File: src/rtl/servo_pkg.sv
// rtl/servo_pkg.sv - shared constants and rx state encoding for the servo instruction path
package servo_pkg;

   localparam int INSTR_WIDTH = 10;

   // Opcode field, instruction bits [9:8]
   localparam logic [1:0] OP_IDLE      = 2'b00;
   localparam logic [1:0] OP_TURNTABLE = 2'b01;
   localparam logic [1:0] OP_EXTEND    = 2'b10;
   localparam logic [1:0] OP_RETRACT   = 2'b11;

   // Receiver states; the encoding doubles as the debug LED value
   typedef enum logic [1:0] {
      COUNT     = 2'd0,
      RECEIVE   = 2'd1,
      CONFIRMED = 2'd2,
      COMPLETE  = 2'd3
   } rx_state_t;

endpackage

File: src/rtl/sync_ff.sv
// rtl/sync_ff.sv - parameterised-depth single-bit synchroniser with asynchronous reset
module sync_ff #(
   parameter int STAGES = 2
) (
   input  logic clk,
   input  logic reset,
   input  logic d,
   output logic q
);

   logic [STAGES-1:0] chain;

   // Shift the asynchronous input through STAGES flops to settle metastability
   always_ff @(posedge clk or posedge reset) begin
      if (reset) begin
         chain <= '0;
      end else begin
         chain[0] <= d;
         for (int i = 1; i < STAGES; i++) begin
            chain[i] <= chain[i-1];
         end
      end
   end

   assign q = chain[STAGES-1];

endmodule

File: src/rtl/serial_instr_rx.sv
// rtl/serial_instr_rx.sv - bit-serial handshake receiver assembling servo instructions
module serial_instr_rx #(
   parameter int INSTR_WIDTH    = servo_pkg::INSTR_WIDTH,
   parameter int TIMEOUT_CYCLES = 240000,
   parameter int SYNC_STAGES    = 2
) (
   input  logic                   clk,
   input  logic                   reset,
   input  logic                   data_ready,
   input  logic                   data_bit,
   input  logic                   instr_clear,
   output logic                   data_ack,
   output logic [INSTR_WIDTH-1:0] servo_instr,
   output logic                   instruction_ready,
   output logic                   frame_error,
   output logic [1:0]             instr_state
);

   localparam int CW = $clog2(INSTR_WIDTH + 1);
   localparam int TW = (TIMEOUT_CYCLES > 1) ? $clog2(TIMEOUT_CYCLES) : 1;
   localparam logic [CW-1:0] FRAME_BITS = CW'(INSTR_WIDTH);
   localparam logic [TW-1:0] TMO_LAST   = TW'(TIMEOUT_CYCLES - 1);

   servo_pkg::rx_state_t state, state_nxt;

   logic                   rdy_s, bit_s, rdy_q;
   logic                   rdy_rise, rdy_fall, rdy_edge;
   logic [INSTR_WIDTH-1:0] shift_reg, shift_nxt;
   logic [INSTR_WIDTH-1:0] instr_nxt;
   logic [CW-1:0]          bit_cnt, cnt_nxt;
   logic [TW-1:0]          tmo_cnt;
   logic                   tmo_active, tmo_expired;
   logic                   ack_nxt, ready_nxt, err_nxt;

   sync_ff #(.STAGES(SYNC_STAGES)) u_sync_rdy (
      .clk   (clk),
      .reset (reset),
      .d     (data_ready),
      .q     (rdy_s)
   );

   sync_ff #(.STAGES(SYNC_STAGES)) u_sync_bit (
      .clk   (clk),
      .reset (reset),
      .d     (data_bit),
      .q     (bit_s)
   );

   // Delayed copy of the synchronised strobe for edge detection
   always_ff @(posedge clk or posedge reset) begin
      if (reset) begin
         rdy_q <= 1'b0;
      end else begin
         rdy_q <= rdy_s;
      end
   end

   assign rdy_rise = rdy_s & ~rdy_q;
   assign rdy_fall = ~rdy_s & rdy_q;
   assign rdy_edge = rdy_rise | rdy_fall;

   // Idle COUNT with no bits gathered must never time out; a strobe edge beats expiry
   assign tmo_active  = (bit_cnt != '0) || (state == servo_pkg::RECEIVE);
   assign tmo_expired = tmo_active && !rdy_edge && (tmo_cnt == TMO_LAST);

   // Stall counter: restarts on every strobe edge, parked at zero while idle
   always_ff @(posedge clk or posedge reset) begin
      if (reset) begin
         tmo_cnt <= '0;
      end else if (rdy_edge || !tmo_active || tmo_expired) begin
         tmo_cnt <= '0;
      end else begin
         tmo_cnt <= tmo_cnt + TW'(1);
      end
   end

   // Handshake state register
   always_ff @(posedge clk or posedge reset) begin
      if (reset) begin
         state <= servo_pkg::COUNT;
      end else begin
         state <= state_nxt;
      end
   end

   // Next-state and datapath decisions; an abort overrides the normal handshake flow
   always_comb begin
      state_nxt = state;
      shift_nxt = shift_reg;
      cnt_nxt   = bit_cnt;
      ack_nxt   = data_ack;
      instr_nxt = servo_instr;
      ready_nxt = instruction_ready;
      err_nxt   = 1'b0;

      if (instr_clear) begin
         ready_nxt = 1'b0;
      end

      if (tmo_expired) begin
         ack_nxt   = 1'b0;
         cnt_nxt   = '0;
         err_nxt   = 1'b1;
         state_nxt = servo_pkg::COUNT;
      end else begin
         case (state)
            servo_pkg::COUNT: begin
               if (rdy_rise) begin
                  shift_nxt = {shift_reg[INSTR_WIDTH-2:0], bit_s};
                  cnt_nxt   = bit_cnt + CW'(1);
                  ack_nxt   = 1'b1;
                  state_nxt = servo_pkg::RECEIVE;
                  // First bit of a new frame retires the previous instruction
                  if (bit_cnt == '0) begin
                     ready_nxt = 1'b0;
                  end
               end
            end
            servo_pkg::RECEIVE: begin
               if (rdy_fall) begin
                  ack_nxt   = 1'b0;
                  state_nxt = servo_pkg::CONFIRMED;
               end
            end
            servo_pkg::CONFIRMED: begin
               state_nxt = (bit_cnt == FRAME_BITS) ? servo_pkg::COMPLETE : servo_pkg::COUNT;
            end
            servo_pkg::COMPLETE: begin
               // Completion wins over a simultaneous instr_clear
               instr_nxt = shift_reg;
               ready_nxt = 1'b1;
               cnt_nxt   = '0;
               state_nxt = servo_pkg::COUNT;
            end
            default: begin
               state_nxt = servo_pkg::COUNT;
            end
         endcase
      end
   end

   // Datapath and output registers
   always_ff @(posedge clk or posedge reset) begin
      if (reset) begin
         shift_reg         <= '0;
         bit_cnt           <= '0;
         data_ack          <= 1'b0;
         servo_instr       <= '0;
         instruction_ready <= 1'b0;
         frame_error       <= 1'b0;
      end else begin
         shift_reg         <= shift_nxt;
         bit_cnt           <= cnt_nxt;
         data_ack          <= ack_nxt;
         servo_instr       <= instr_nxt;
         instruction_ready <= ready_nxt;
         frame_error       <= err_nxt;
      end
   end

   assign instr_state = state;

endmodule

File: config.mk
export PLATFORM = asap7
export DESIGN_NAME = serial_instr_rx
export DESIGN_NICKNAME = d
export VERILOG_FILES = /design/src/rtl/servo_pkg.sv /design/src/rtl/sync_ff.sv /design/src/rtl/serial_instr_rx.sv
export SDC_FILE = /design/constraint.sdc
export NUM_CORES = 1
export LEC_CHECK = 0
export ABC_AREA = 1
export BUFFER_PORTS_ARGS = -buffer_cell BUFx2_ASAP7_75t_R
export CAP_MARGIN = 20
export CELL_PAD_IN_SITES_DETAIL_PLACEMENT = 0
export CELL_PAD_IN_SITES_GLOBAL_PLACEMENT = 1
export CORE_MARGIN = 1.2
export CORE_UTILIZATION = 46
export CORNER = BC
export CTS_BUF_LIST = BUFx4_ASAP7_75t_R BUFx8_ASAP7_75t_R
export DETAILED_ROUTE_END_ITERATION = 8
export PLACE_DENSITY = 0.87
export SLEW_MARGIN = 20
export SYNTH_ARGS = -nofsm -noshare
export SYNTH_HDL_FRONTEND = slang
export SYNTH_SLANG_ARGS = --single-unit
File: constraint.sdc
# times in ps, capacitances in fF
create_clock -name clk -period 220 [get_ports clk]
set_input_delay 11 -clock clk [delete_from_list [all_inputs] [get_ports clk]]
set_output_delay 11 -clock clk [all_outputs]
set_load 2 [all_outputs]
Yosys cells after proc, flatten, opt, wreduce, memory -nomap -nowiden:

Index checks and enable logic that the tools add are counted.

* register bits after elaboration: 52
* input port bits: 5
* output and inout port bits: 15
* word-level logic and storage cells: 62

* add/sub/neg operators: 2
* equality and inequality tests: 7
* mux-type cells: 19
* bitwise gates (word level): 6
* reduce and logical (&&, ||, !) cells: 17

Operators with widths (count)
* 18-bit by 1-bit adder with 18-bit output, second input constant: 1
* 18-bit == test, second input constant: 1
* 18-bit two-way mux: 1
* 1-bit two-way mux: 8
* 2-bit two-way mux: 4
* 4-bit two-way mux: 2
* 2-bit one-hot mux with 4 select lines: 1
* 4-bit one-hot mux with 2 select lines: 1
* 3-bit inequality test, second input constant: 2
* 2-bit AND reduction: 3
* 3-bit AND reduction: 2
* 3-bit nonzero test: 2
* 4-bit by 1-bit adder with 4-bit output, second input constant: 1
* 2-bit == test, second input constant: 2
* 4-bit == test, second input constant: 1
* 4-bit logical NOT: 1
* 1-bit one-hot mux with 2 select lines: 2
* 4-bit nonzero test: 1
* 1-bit logical OR: 3
* 1-bit NOT: 3
* 1-bit bitwise AND: 2
* 2-bit by 1-bit == test with 1-bit output, second input constant: 1
* 1-bit logical AND: 2
* 1-bit logical NOT: 2
* other kinds (2): 2

Longest topological paths before layout:

Gate-level depths: netlist of the first run.

* depth in word-level cells: 8
* gate-level depth with buffers: 9
* mapped depth without buffers: 8

Modules after synthesis:

Synthesis of the first run repeated with hierarchy kept, for this count alone.

* cells, all modules: 300
* area, all modules: 42.676 µm²

By module, submodules not included
* serial_instr_rx: times used 1, cells each 288, area an instance 40.634 µm², sequential area each 18.196 µm²
* sync_ff: times used 2, cells each 6, area an instance 1.021 µm², sequential area each 0.758 µm²

Worst setup path after synthesis of the first run:

Ideal clock, no wire load.

* kind: reg2reg
* start: register state[1], in the netlist instr_state[1]
* end: register servo_instr[0]
* setup time: 14.8 ps
* arrival time: 182.4 ps
* data required time: 205.2 ps
* setup slack: 22.8 ps
* stages on the path, launching flop included: 9
* path buffers: 1
* period minus slack after synthesis: 197.2 ps
* path through: DFFASRHQNx1 -> INVx4 -> NOR2x2 -> INVx2 -> AOI21x1 -> NAND3x2 -> BUFx4f -> AOI21x1 -> NOR2x2

* longest elaborated chain between the ends: 6
* elaborated cells on any way between the ends: 7
* those cells by class: 2 x eq/ne; 1 x bitwise; 4 x reduce/logical

Ends and longest elaborated chain
* start, declared: RTL line serial_instr_rx.sv:24 `servo_pkg::rx_state_t state, state_nxt;`
* start signal, assigned: RTL line serial_instr_rx.sv:80 `state <= servo_pkg::COUNT;`
* start signal, assigned: RTL line serial_instr_rx.sv:82 `state <= state_nxt;`
* 2-bit by 1-bit == test with 1-bit output: RTL line serial_instr_rx.sv:63 `assign tmo_active = (bit_cnt != '0) || (state == servo_pkg::RECEIVE);`
* 1-bit logical OR: RTL line serial_instr_rx.sv:63
* 1-bit logical AND (2 in a row): RTL line serial_instr_rx.sv:64 `assign tmo_expired = tmo_active && !rdy_edge && (tmo_cnt == TMO_LAST);`
* 1-bit NOT (no source line)
* 2-bit AND reduction (no source line) *
* end signal, assigned: RTL line serial_instr_rx.sv:155 `servo_instr <= instr_nxt;`
* end, declared: RTL line serial_instr_rx.sv:13 `output logic [INSTR_WIDTH-1:0] servo_instr,`

Every way passes the cells marked *; elsewhere a longest branch is shown, timed or not.
A chain may end at the register's enable or synchronous reset.

Worst setup path after layout of the first run:

* start: register u_sync_rdy.chain[1]
* end: register tmo_cnt[10]

* longest elaborated chain between the ends: 8
* elaborated cells on any way between the ends: 10
* those cells by class: 1 x mux; 4 x bitwise; 5 x reduce/logical

Ends and longest elaborated chain
* start, declared: RTL line sync_ff.sv:11 `logic [STAGES-1:0] chain;`
* start signal, assigned by index: RTL line sync_ff.sv:20 `chain[i] <= chain[i-1];`
* 1-bit NOT: RTL line serial_instr_rx.sv:59 `assign rdy_fall = ~rdy_s & rdy_q;`
* 1-bit bitwise AND: RTL line serial_instr_rx.sv:59
* 1-bit bitwise OR *: RTL line serial_instr_rx.sv:60 `assign rdy_edge = rdy_rise | rdy_fall;`
* 1-bit logical NOT: RTL line serial_instr_rx.sv:64
* 1-bit logical AND (2 in a row): RTL line serial_instr_rx.sv:64
* 1-bit logical OR *: RTL line serial_instr_rx.sv:70 `end else if (rdy_edge || !tmo_active || tmo_expired) begin`
* 18-bit two-way mux *: RTL line serial_instr_rx.sv:70
* end signal, assigned: RTL line serial_instr_rx.sv:73 `tmo_cnt <= tmo_cnt + TW'(1);`
* end, declared: RTL line serial_instr_rx.sv:31 `logic [TW-1:0] tmo_cnt;`

Marks and branches as above.

==> flow_summary.toml, run 1 <==
[sta]
fin_crit_ps = 202
worst_slack_ps = 18.2
relSlewSlack = 0.613
worstMarginPinSlew_ps = 124
rsz0062_at_grt = "false"
whs_ps = -2.54
setup_violations = 0
finalCritPeriodShare = 0.917
setup_tns_ps = 0
finClkSkew_ps = 3.47
final-max-slew-violation-count = 0
hold_viol = 3
clock.fmax_mhz = 4950

[critical_path]
worstPathRequired_ps = 250
crit_arrival_ps = 232
r2r_slack_ps = 18
cp_cell_sequence = "INVx3 > NAND2x1 > NAND2x1 > AOI21x1 > INVx3 > AOI21x1 > AND3x1"
critPathTopFamily = "compound AO/OA/AOI/OAI gates"
crit_buf_inv = 2
slowest_stage = "DFFASRHQNx1"
cp-end-kind = "flip-flop"
startpoint_type = "flip-flop"
crit_fanout = 10
slowest_delay_ps = 56
critPathKind = "flip-flop to flip-flop"

[place]
dp_hpwl_um = 449
port_buffers = 19
place_ws_ps = 19.7
place_congestion = 0.541

[floorplanning]
die_w_um = 11.9
ios = 20
dieArea_um2 = 141
core_area_um2 = 86.3
die_h_um = 11.9
rows = 34
start_util = 0.477

[route]
num_vias = 2379
drt_iter0_drc = 70
drc = 0
drt-pass1-iter-count = 2
via_per_inst = 5.41
detail-route-antenna-nets = 0
routed_wl_um = 604
wire_per_inst_um = 1.37

[logic_synthesis]
ys_seq_area_frac = 0.479
synth-seq-cells = 52
postSynthCellCount = 278
yosysWarnings = 1
ys_types = 30
mappedNetlistArea_um2 = 41.2
postSynthAreaPerCell_um2 = 0.148

[global_route]
track_usage = 0.0582
grt_max_degree = 53
grt_pass1_vias = 2383
gr-total-overflow = 0
grt_pass1_wl_um = 1080

[clock_network]
cts.path.max_buffers = 2
cts_tree = "done"
clock_sinks = 52
cts_resized = 0
cts_root_buf = "BUFx4"
clkTransAtPathRegs_ps = 22
clk_latency_ps = 44
htree_levels = 2
cts_buffers = 5

[cells_and_area]
fin_nets = 376
syn_to_final_growth_pct = 18.5
final_cell_mix = "DFFASRHQNx1, TIEHIx1, NOR2x1, INVx1, BUFx2"
largest_register_ff_count = 18
drive_gt1_frac = 0.280
num_antenna_cells = 0

[pwr]
max-vdd-ir-drop_v = 0.00625
leakagePower_nw = 22.0
power_mw = 1.11
power_density_mw_per_mm2 = 22800

[run_status]
status = "finished, violations left"
violations = "negative hold slack"

[worst_hold_path]
hold_class = "input pin to async pin"

[flow_run]
max-cap-violations = 0
[tightest hold or removal path: stages]
cell and delay, ps:
BUFx2 10, INVx1 5, BUFx3 44
[worst paths after layout]
kind / startpoint / to / cells past startpoint
max in group asynchronous: reset / bit_cnt[1] / 3
max: u_sync_rdy.chain[1] / tmo_cnt[10] / 7
min: reset / u_sync_bit.chain[0] / 3
min reg2reg: u_sync_rdy.chain[0] / u_sync_rdy.chain[1] / 1
max reg2reg: u_sync_rdy.chain[1] / tmo_cnt[10] / 7
min in group clk: data_ready / u_sync_rdy.chain[0] / 4
[kinds of logic (layout without fill, tap and decap cells)]
logic type      after synthesis  in the layout  share of synthesized area
simple gates                127            127                      0.323
buf+inv                      53             96                     0.0701
flops                        52             52                      0.479
compound gates               38             38                     0.0992
xor+xnor                      7              7                     0.0273
other cells                   1             52                    0.00106
[synth_stat cells]
| library cell | n | share of area |
|---|---|---|
| INVx1 | 41 | 0.044 |
| AND5x1 | 1 | 0.0028 |
| NOR2x2 | 22 | 0.078 |
| BUFx3 | 1 | 0.0021 |
| XOR2x2 | 4 | 0.016 |
| BUFx2 | 3 | 0.0053 |
| INVx2 | 3 | 0.0043 |
| NOR2x1 | 42 | 0.089 |
| OA21x2 | 2 | 0.0050 |
| NAND3x2 | 2 | 0.014 |
| BUFx12f | 1 | 0.0064 |
| AND2x2 | 11 | 0.023 |
| TIEHIx1 | 1 | 0.0011 |
| DFFASRHQNx1 | 52 | 0.48 |
| NAND2x1 | 26 | 0.055 |
| OR3x1 | 1 | 0.0021 |
| OAI21x1 | 7 | 0.020 |
| INVx3 | 2 | 0.0035 |
| AOI22x1 | 1 | 0.0035 |
| AND3x1 | 12 | 0.026 |
| BUFx4f | 1 | 0.0028 |
| NAND2x2 | 3 | 0.011 |
| OR4x1 | 1 | 0.0025 |
| AOI21x1 | 16 | 0.045 |
| AO21x1 | 12 | 0.026 |
| NAND3x1 | 2 | 0.0078 |
| XNOR2x2 | 3 | 0.012 |
| NOR3x1 | 2 | 0.0078 |
| OR2x2 | 2 | 0.0043 |
| INVx4 | 1 | 0.0021 |
[stage by stage]
stage / utilization / instances / cell area (um2) / hold slack (ps)
after floorplan: - / 329 / 43.4 / 1.03
after global placement: 0.549 / 423 / 47.3 / 12.2
after detailed placement: 0.549 / 423 / 47.3 / 12.2
after CTS: 0.566 / 440 / 48.8 / 0.380
after global routing: 0.566 / 440 / 48.8 / 1.26
final: 0.566 / 440 / 48.8 / -2.54
[layer usage]
layer  wire length [um]  part of all wire  track usage  up-vias
M7                    0                 0            0        -
M6                    0                 0            0        0
M5                   11             0.018       0.0129        0
M4                   35             0.058       0.0148       15
M3                  313              0.52        0.122       80
M2                  243              0.40        0.133     1310
M1                    -                 -            -      974
[power breakdown]
part	internal [mW]	total [mW]	switching (mW)
Clock	0.0783	0.189	0.110
Sequential	0.409	0.474	0.0651
Combinational	0.193	0.448	0.256
Total	0.680	1.11	0.431
[layout make-up]
cell class / count / area (um2)
inverter: 47 / 2.20
fill: 460 / 37.5
multi-input combinational: 172 / 18.5
timing repair buffer: 41 / 3.30
tap: 68 / 1.98
clock inverter: 2 / 0.117
tie: 52 / 2.27
clock buffer: 6 / 0.685
sequential: 52 / 19.7
[what timing repair did]
action,in CTS,in global routing
setup endpoints to repair,0,0
hold buffers,9,0
setup buffers,0,0
endpoints found under the hold margin,3,0
No activity file was read; power rests on OpenSTA's default activity.
==> run 2, diff against run 1 <==
--- a/config.mk
+++ b/config.mk
@@ -8,14 +8,12 @@
 export ABC_AREA = 1
 export BUFFER_PORTS_ARGS = -buffer_cell BUFx2_ASAP7_75t_R
 export CAP_MARGIN = 20
-export CELL_PAD_IN_SITES_DETAIL_PLACEMENT = 0
-export CELL_PAD_IN_SITES_GLOBAL_PLACEMENT = 1
 export CORE_MARGIN = 1.2
 export CORE_UTILIZATION = 46
 export CORNER = BC
 export CTS_BUF_LIST = BUFx4_ASAP7_75t_R BUFx8_ASAP7_75t_R
 export DETAILED_ROUTE_END_ITERATION = 8
-export PLACE_DENSITY = 0.87
+export PLACE_DENSITY = 0.76
 export SLEW_MARGIN = 20
 export SYNTH_ARGS = -nofsm -noshare
 export SYNTH_HDL_FRONTEND = slang
==> run 2 against run 1 <==
First-iteration DRC count shrank 30%; global-route usage shrank 0.14 points; via count grew 2.3%; the run now ends clean; combinational power shrank 1%; sequential power is essentially flat; die area is the same; largest power group unchanged; flip-flop and latch count is the same; largest cell class unchanged.
==> flow_summary.toml, run 2 (synthesis results as in run 1) <==
[run_status]
status = "completed"

[pwr]
switching_share = 0.402
switchingPower_mw = 0.447
leakagePower_nw = 21.9
power.share.sequential = 0.427
clkPwrFrac = 0.176
p_int_mw = 0.666
pwr-share-comb = 0.397
max-vdd-ir-drop_v = 0.00762
power_density_mw_per_mm2 = 22700

[floorplanning]
die_h_um = 11.9
dieArea_um2 = 141
rows = 34
start_util = 0.477
core_area_um2 = 86.3
ios = 20
die_w_um = 11.9

[cells_and_area]
drive_gt1_frac = 0.280
final_cell_mix = "DFFASRHQNx1, TIEHIx1, NOR2x1, INVx1, BUFx2"
syn_to_final_growth_pct = 19.2
largest_register_ff_count = 18
num_antenna_cells = 0
fin_area_um2 = 49.1
fill_cells = 430
final_cells = 440
fin_nets = 376

[clock_network]
cts_root_buf = "BUFx4"
clock_sinks = 52
htree_levels = 2
clkTransAtPathRegs_ps = 23
cts_tree = "done"
cts_buffers = 5
clk_latency_ps = 44
postCtsSetupBuffers = 0
cts.path.max_buffers = 2

[critical_path]
crit_fanout = 11
cp_cell_sequence = "NOR2x2 > NAND2x2 > NOR2x2 > NAND3x2 > BUFx3 > AOI21x1 > NOR2x2"
path_common_cell = "NOR2x2"
slowest_stage = "DFFASRHQNx1"
slowest_delay_ps = 54
cp-end-kind = "flip-flop"
critPathKind = "flip-flop to flip-flop"
critPathTopFamily = "simple AND/OR/NAND/NOR gates"
startpoint_type = "flip-flop"
worstPathRequired_ps = 252
crit_arrival_ps = 238
crit_buf_inv = 1

[place]
port_buffers = 19
dp_hpwl_um = 444
dp_cells = 421
placed_area_um2 = 47.2
place_congestion = 0.530

[route]
drc = 0
routed_wl_um = 595
via_per_inst = 5.53
detail-route-antenna-nets = 0
drt-pass1-iter-count = 4
wire_per_inst_um = 1.35
drt_iter0_drc = 49
num_vias = 2433

[sta]
clock.fmax_mhz = 4870
finalCritPeriodShare = 0.933
worstMarginPinSlew_ps = 121
relSlewSlack = 0.623
setup_violations = 0
fin_crit_ps = 205
hold_viol = 0
final-max-slew-violation-count = 0
setup_tns_ps = 0
rsz0062_at_grt = "false"
finClkSkew_ps = 3.16

[global_route]
grt_max_degree = 36
gr-total-overflow = 0
grt_pass1_wl_um = 1050
track_usage = 0.0568
grt_pass1_vias = 2362

[flow_run]
max-cap-violations = 0

[worst_hold_path]
hold_class = "input pin to async pin"
-- run 2: per-stage QoR --
stage / util / worst slack, ps / hold slack, ps / power, mW
2_1_floorplan: - / 22.8 / 1.03 / 0.841
3_3_place_gp: 0.547 / 23.4 / 12.1 / 0.919
3_5_place_dp: 0.547 / 20.3 / 12.1 / 0.926
4_1_cts: 0.569 / 16.7 / 3.18 / 1.12
5_1_grt: 0.569 / 7.80 / 2.82 / 1.16
6_report: 0.569 / 14.7 / 2.32 / 1.11
-- run 2: what timing repair did --
action,4_1_cts,5_1_grt
hold endpoints to repair,20,0
setup endpoints to repair,0,0
hold buffers,11,0
gates resized for setup,0,0
-- run 2: final timing paths --
path                       cells past startpoint                  end                 from  slack (ps)
max in group asynchronous                      4             data_ack                reset         152
setup reg to reg                               7       servo_instr[0]           tmo_cnt[0]          15
setup / recovery                               7       servo_instr[0]           tmo_cnt[0]          15
hold / removal                                 3          tmo_cnt[17]                reset           2
min in group clk                               5    instruction_ready          instr_clear           4
hold reg to reg                                1  u_sync_rdy.chain[1]  u_sync_rdy.chain[0]          31
-- run 2: final cells by class --
class | instances | area [um2] | share of cell area
repair buffers | 41 | 3.32 | 0.0678
multi-input cells | 172 | 18.5 | 0.377
tie cells | 52 | 2.27 | 0.0464
inverters | 47 | 2.20 | 0.0449
clock buffers | 5 | 0.510 | 0.0104
well taps | 68 | 1.98 | 0.0404
flip-flops and latches | 52 | 19.7 | 0.402
clock inverters | 3 | 0.539 | 0.0110
-- run 2: routing by layer --
metal | track usage | vias up | wire length, um
M1 | - | 974 | -
M2 | 0.130 | 1359 | 233
M3 | 0.118 | 87 | 307
M4 | 0.0165 | 13 | 42
M5 | 0.0120 | 0 | 12
M6 | 0 | 0 | 0
M7 | 0 | - | 0
-- run 2: worst min-delay path: cells and delay by family --
family	cells	cell delay, ps
buffers and inverters	3	66
-- run 2: power groups by stage --
stage          registers, mW  clock network (mW)  logic (mW)
5_1_grt                0.482               0.211       0.466
2_1_floorplan          0.483                   0       0.358
3_3_place_gp           0.485                   0       0.434
3_5_place_dp           0.486                   0       0.440
4_1_cts                0.476               0.201       0.446
6_report               0.475               0.197       0.442
==> run 3, diff against run 2 <==
--- a/config.mk
+++ b/config.mk
@@ -9,11 +9,11 @@
 export BUFFER_PORTS_ARGS = -buffer_cell BUFx2_ASAP7_75t_R
 export CAP_MARGIN = 20
 export CORE_MARGIN = 1.2
-export CORE_UTILIZATION = 46
+export CORE_UTILIZATION = 62
 export CORNER = BC
 export CTS_BUF_LIST = BUFx4_ASAP7_75t_R BUFx8_ASAP7_75t_R
 export DETAILED_ROUTE_END_ITERATION = 8
-export PLACE_DENSITY = 0.76
+export PLACE_DENSITY = 0.94
 export SLEW_MARGIN = 20
 export SYNTH_ARGS = -nofsm -noshare
 export SYNTH_HDL_FRONTEND = slang
==> run 3 against run 2 <==
The flow now finishes with violations (negative hold slack); clock-buffer cell count rose by 1; non-clock buffer count rose by 1; setup slack got worse by 0.71 ps; core utilization rose by 20 points; routed wire length rose by 8.6%; register-to-register slack barely moved; critical endpoint is now tmo_cnt[10]; largest cell class unchanged.
==> flow_summary.toml, run 3 (synthesis results as in run 1) <==
[run_status]
status = "finished, violations left"
violations = "negative hold slack"

[critical_path]
worstPathRequired_ps = 251
crit_buf_inv = 1
critPathKind = "flip-flop to flip-flop"
startpoint_type = "flip-flop"
crit_arrival_ps = 237
path_common_cell = "AOI21x1"
cp_cell_sequence = "NAND2x1 > NOR2x1 > AOI21x1 > INVx3 > AOI21x1 > AND3x1"
critPathTopFamily = "compound AO/OA/AOI/OAI gates"
slowest_delay_ps = 58
crit_fanout = 10
cp-end-kind = "flip-flop"
slowest_stage = "DFFASRHQNx1"

[cells_and_area]
syn_to_final_growth_pct = 18.2
final_cells = 431
fin_nets = 377
num_antenna_cells = 0
drive_gt1_frac = 0.282
fin_area_um2 = 48.7
final_cell_mix = "DFFASRHQNx1, TIEHIx1, NOR2x1, INVx1, BUFx2"
largest_register_ff_count = 18
fill_cells = 294

[pwr]
max-vdd-ir-drop_v = 0.00551
power_density_mw_per_mm2 = 22900
leakagePower_nw = 22.2
power_mw = 1.11

[route]
drc = 0
wl_m4_um = 52
wire_per_inst_um = 1.50
detail-route-antenna-nets = 0
num_vias = 2509
drt-pass1-iter-count = 3
routed_wl_um = 646
via_per_inst = 5.82
drt-m2-wl_um = 232
m3_length_um = 347
drt_iter0_drc = 53

[sta]
finalCritPeriodShare = 0.937
whs_ps = -2.05
setup_tns_ps = 0
finClkSkew_ps = 3.74
hold_viol = 8
clock.fmax_mhz = 4850
final-max-slew-violation-count = 0
worstMarginPinSlew_ps = 103
rsz0062_at_grt = "false"
relSlewSlack = 0.678
setup_violations = 0
fin_crit_ps = 206

[clock_network]
clock_sinks = 52
cts_resized = 0
clk_latency_ps = 45
htree_levels = 2
clkTransAtPathRegs_ps = 24
cts_root_buf = "BUFx4"
cts_tree = "done"
cts.path.max_buffers = 2
cts_buffers = 5

[global_route]
m4_usage = 0.0182
track_usage = 0.0770
busiest_layer = "M2"
m3_usage = 0.165
grt_max_degree = 37
grt_pass1_wl_um = 1110
use_m2 = 0.173
gr-total-overflow = 0
grt_pass1_vias = 2420

[floorplanning]
die_w_um = 10.5
dieArea_um2 = 111
core_area_um2 = 63.4
start_util = 0.649
die_h_um = 10.5
ios = 20
rows = 29

[place]
dp_hpwl_um = 485
port_buffers = 19
placed_area_um2 = 47.1
dp_cells = 412
place_congestion = 0.527

[worst_hold_path]
hold_class = "input pin to async pin"

[flow_run]
max-cap-violations = 0
[run 3: cell types whose count changed in the layout (fill, tap and decap cells not counted), sizes merged]
cell     change
BUF          +2
CKINVDC      -1
[run 3: path summary, 6_finish.rpt]
check                           slack [ps]                   to  depth (start not counted)                start
worst max-delay path                    14          tmo_cnt[10]                          6           bit_cnt[1]
worst min-delay path                    -2          frame_error                          3                reset
worst max register to register          14          tmo_cnt[10]                          6           bit_cnt[1]
worst min register to register          31  u_sync_bit.chain[1]                          1  u_sync_bit.chain[0]
max in group asynchronous              156           tmo_cnt[3]                          4                reset
min in group clk                         6    instruction_ready                          5          instr_clear
[run 3: through the flow]
stage                     utilization  hold slack, ps  worst slack (ps)
after detailed placement        0.742            12.1              22.1
after global placement          0.742            12.1              25.5
after CTS                       0.767           0.359              15.9
after floorplan                     -            1.03              22.8
final                           0.767           -2.05              13.9
after global routing            0.767            1.70              7.01
[run 3: where the power goes]
group | internal, mW | switching (mW)
combinational | 0.190 | 0.256
clock | 0.0719 | 0.115
sequential | 0.409 | 0.0704
[run 3: layout make-up]
cell class                      count  area, um2  share of cell area
Clock buffer                        6      0.612              0.0126
Timing Repair Buffer               42       3.47              0.0713
Inverter                           47       2.20              0.0453
Multi-Input combinational cell    172       18.5               0.381
Clock inverter                      2      0.175             0.00360
Tap cell                           58       1.69              0.0348
Sequential cell                    52       19.7               0.405
Tie cell                           52       2.27              0.0467
[run 3: worst reg2reg max path: cells and delay by family (launching register included)]
| family | cells | stage delay [ps] |
|---|---|---|
| buf+inv | 1 | 11 |
| simple gates | 3 | 61 |
| compound gates | 2 | 62 |
| flops | 1 | 58 |
[run 3: what timing repair did]
item,4_1_cts,5_1_grt
hold buffers,11,0
setup buffers,0,0
hold endpoints to repair,19,0
endpoints found under the setup margin,0,0
[run 3: routing by layer]
layer / share of wire / up-vias
M5: 0.019 / 0
M1: - / 976
M4: 0.080 / 16
M7: 0 / -
M2: 0.36 / 1384
M6: 0 / 0
M3: 0.54 / 133
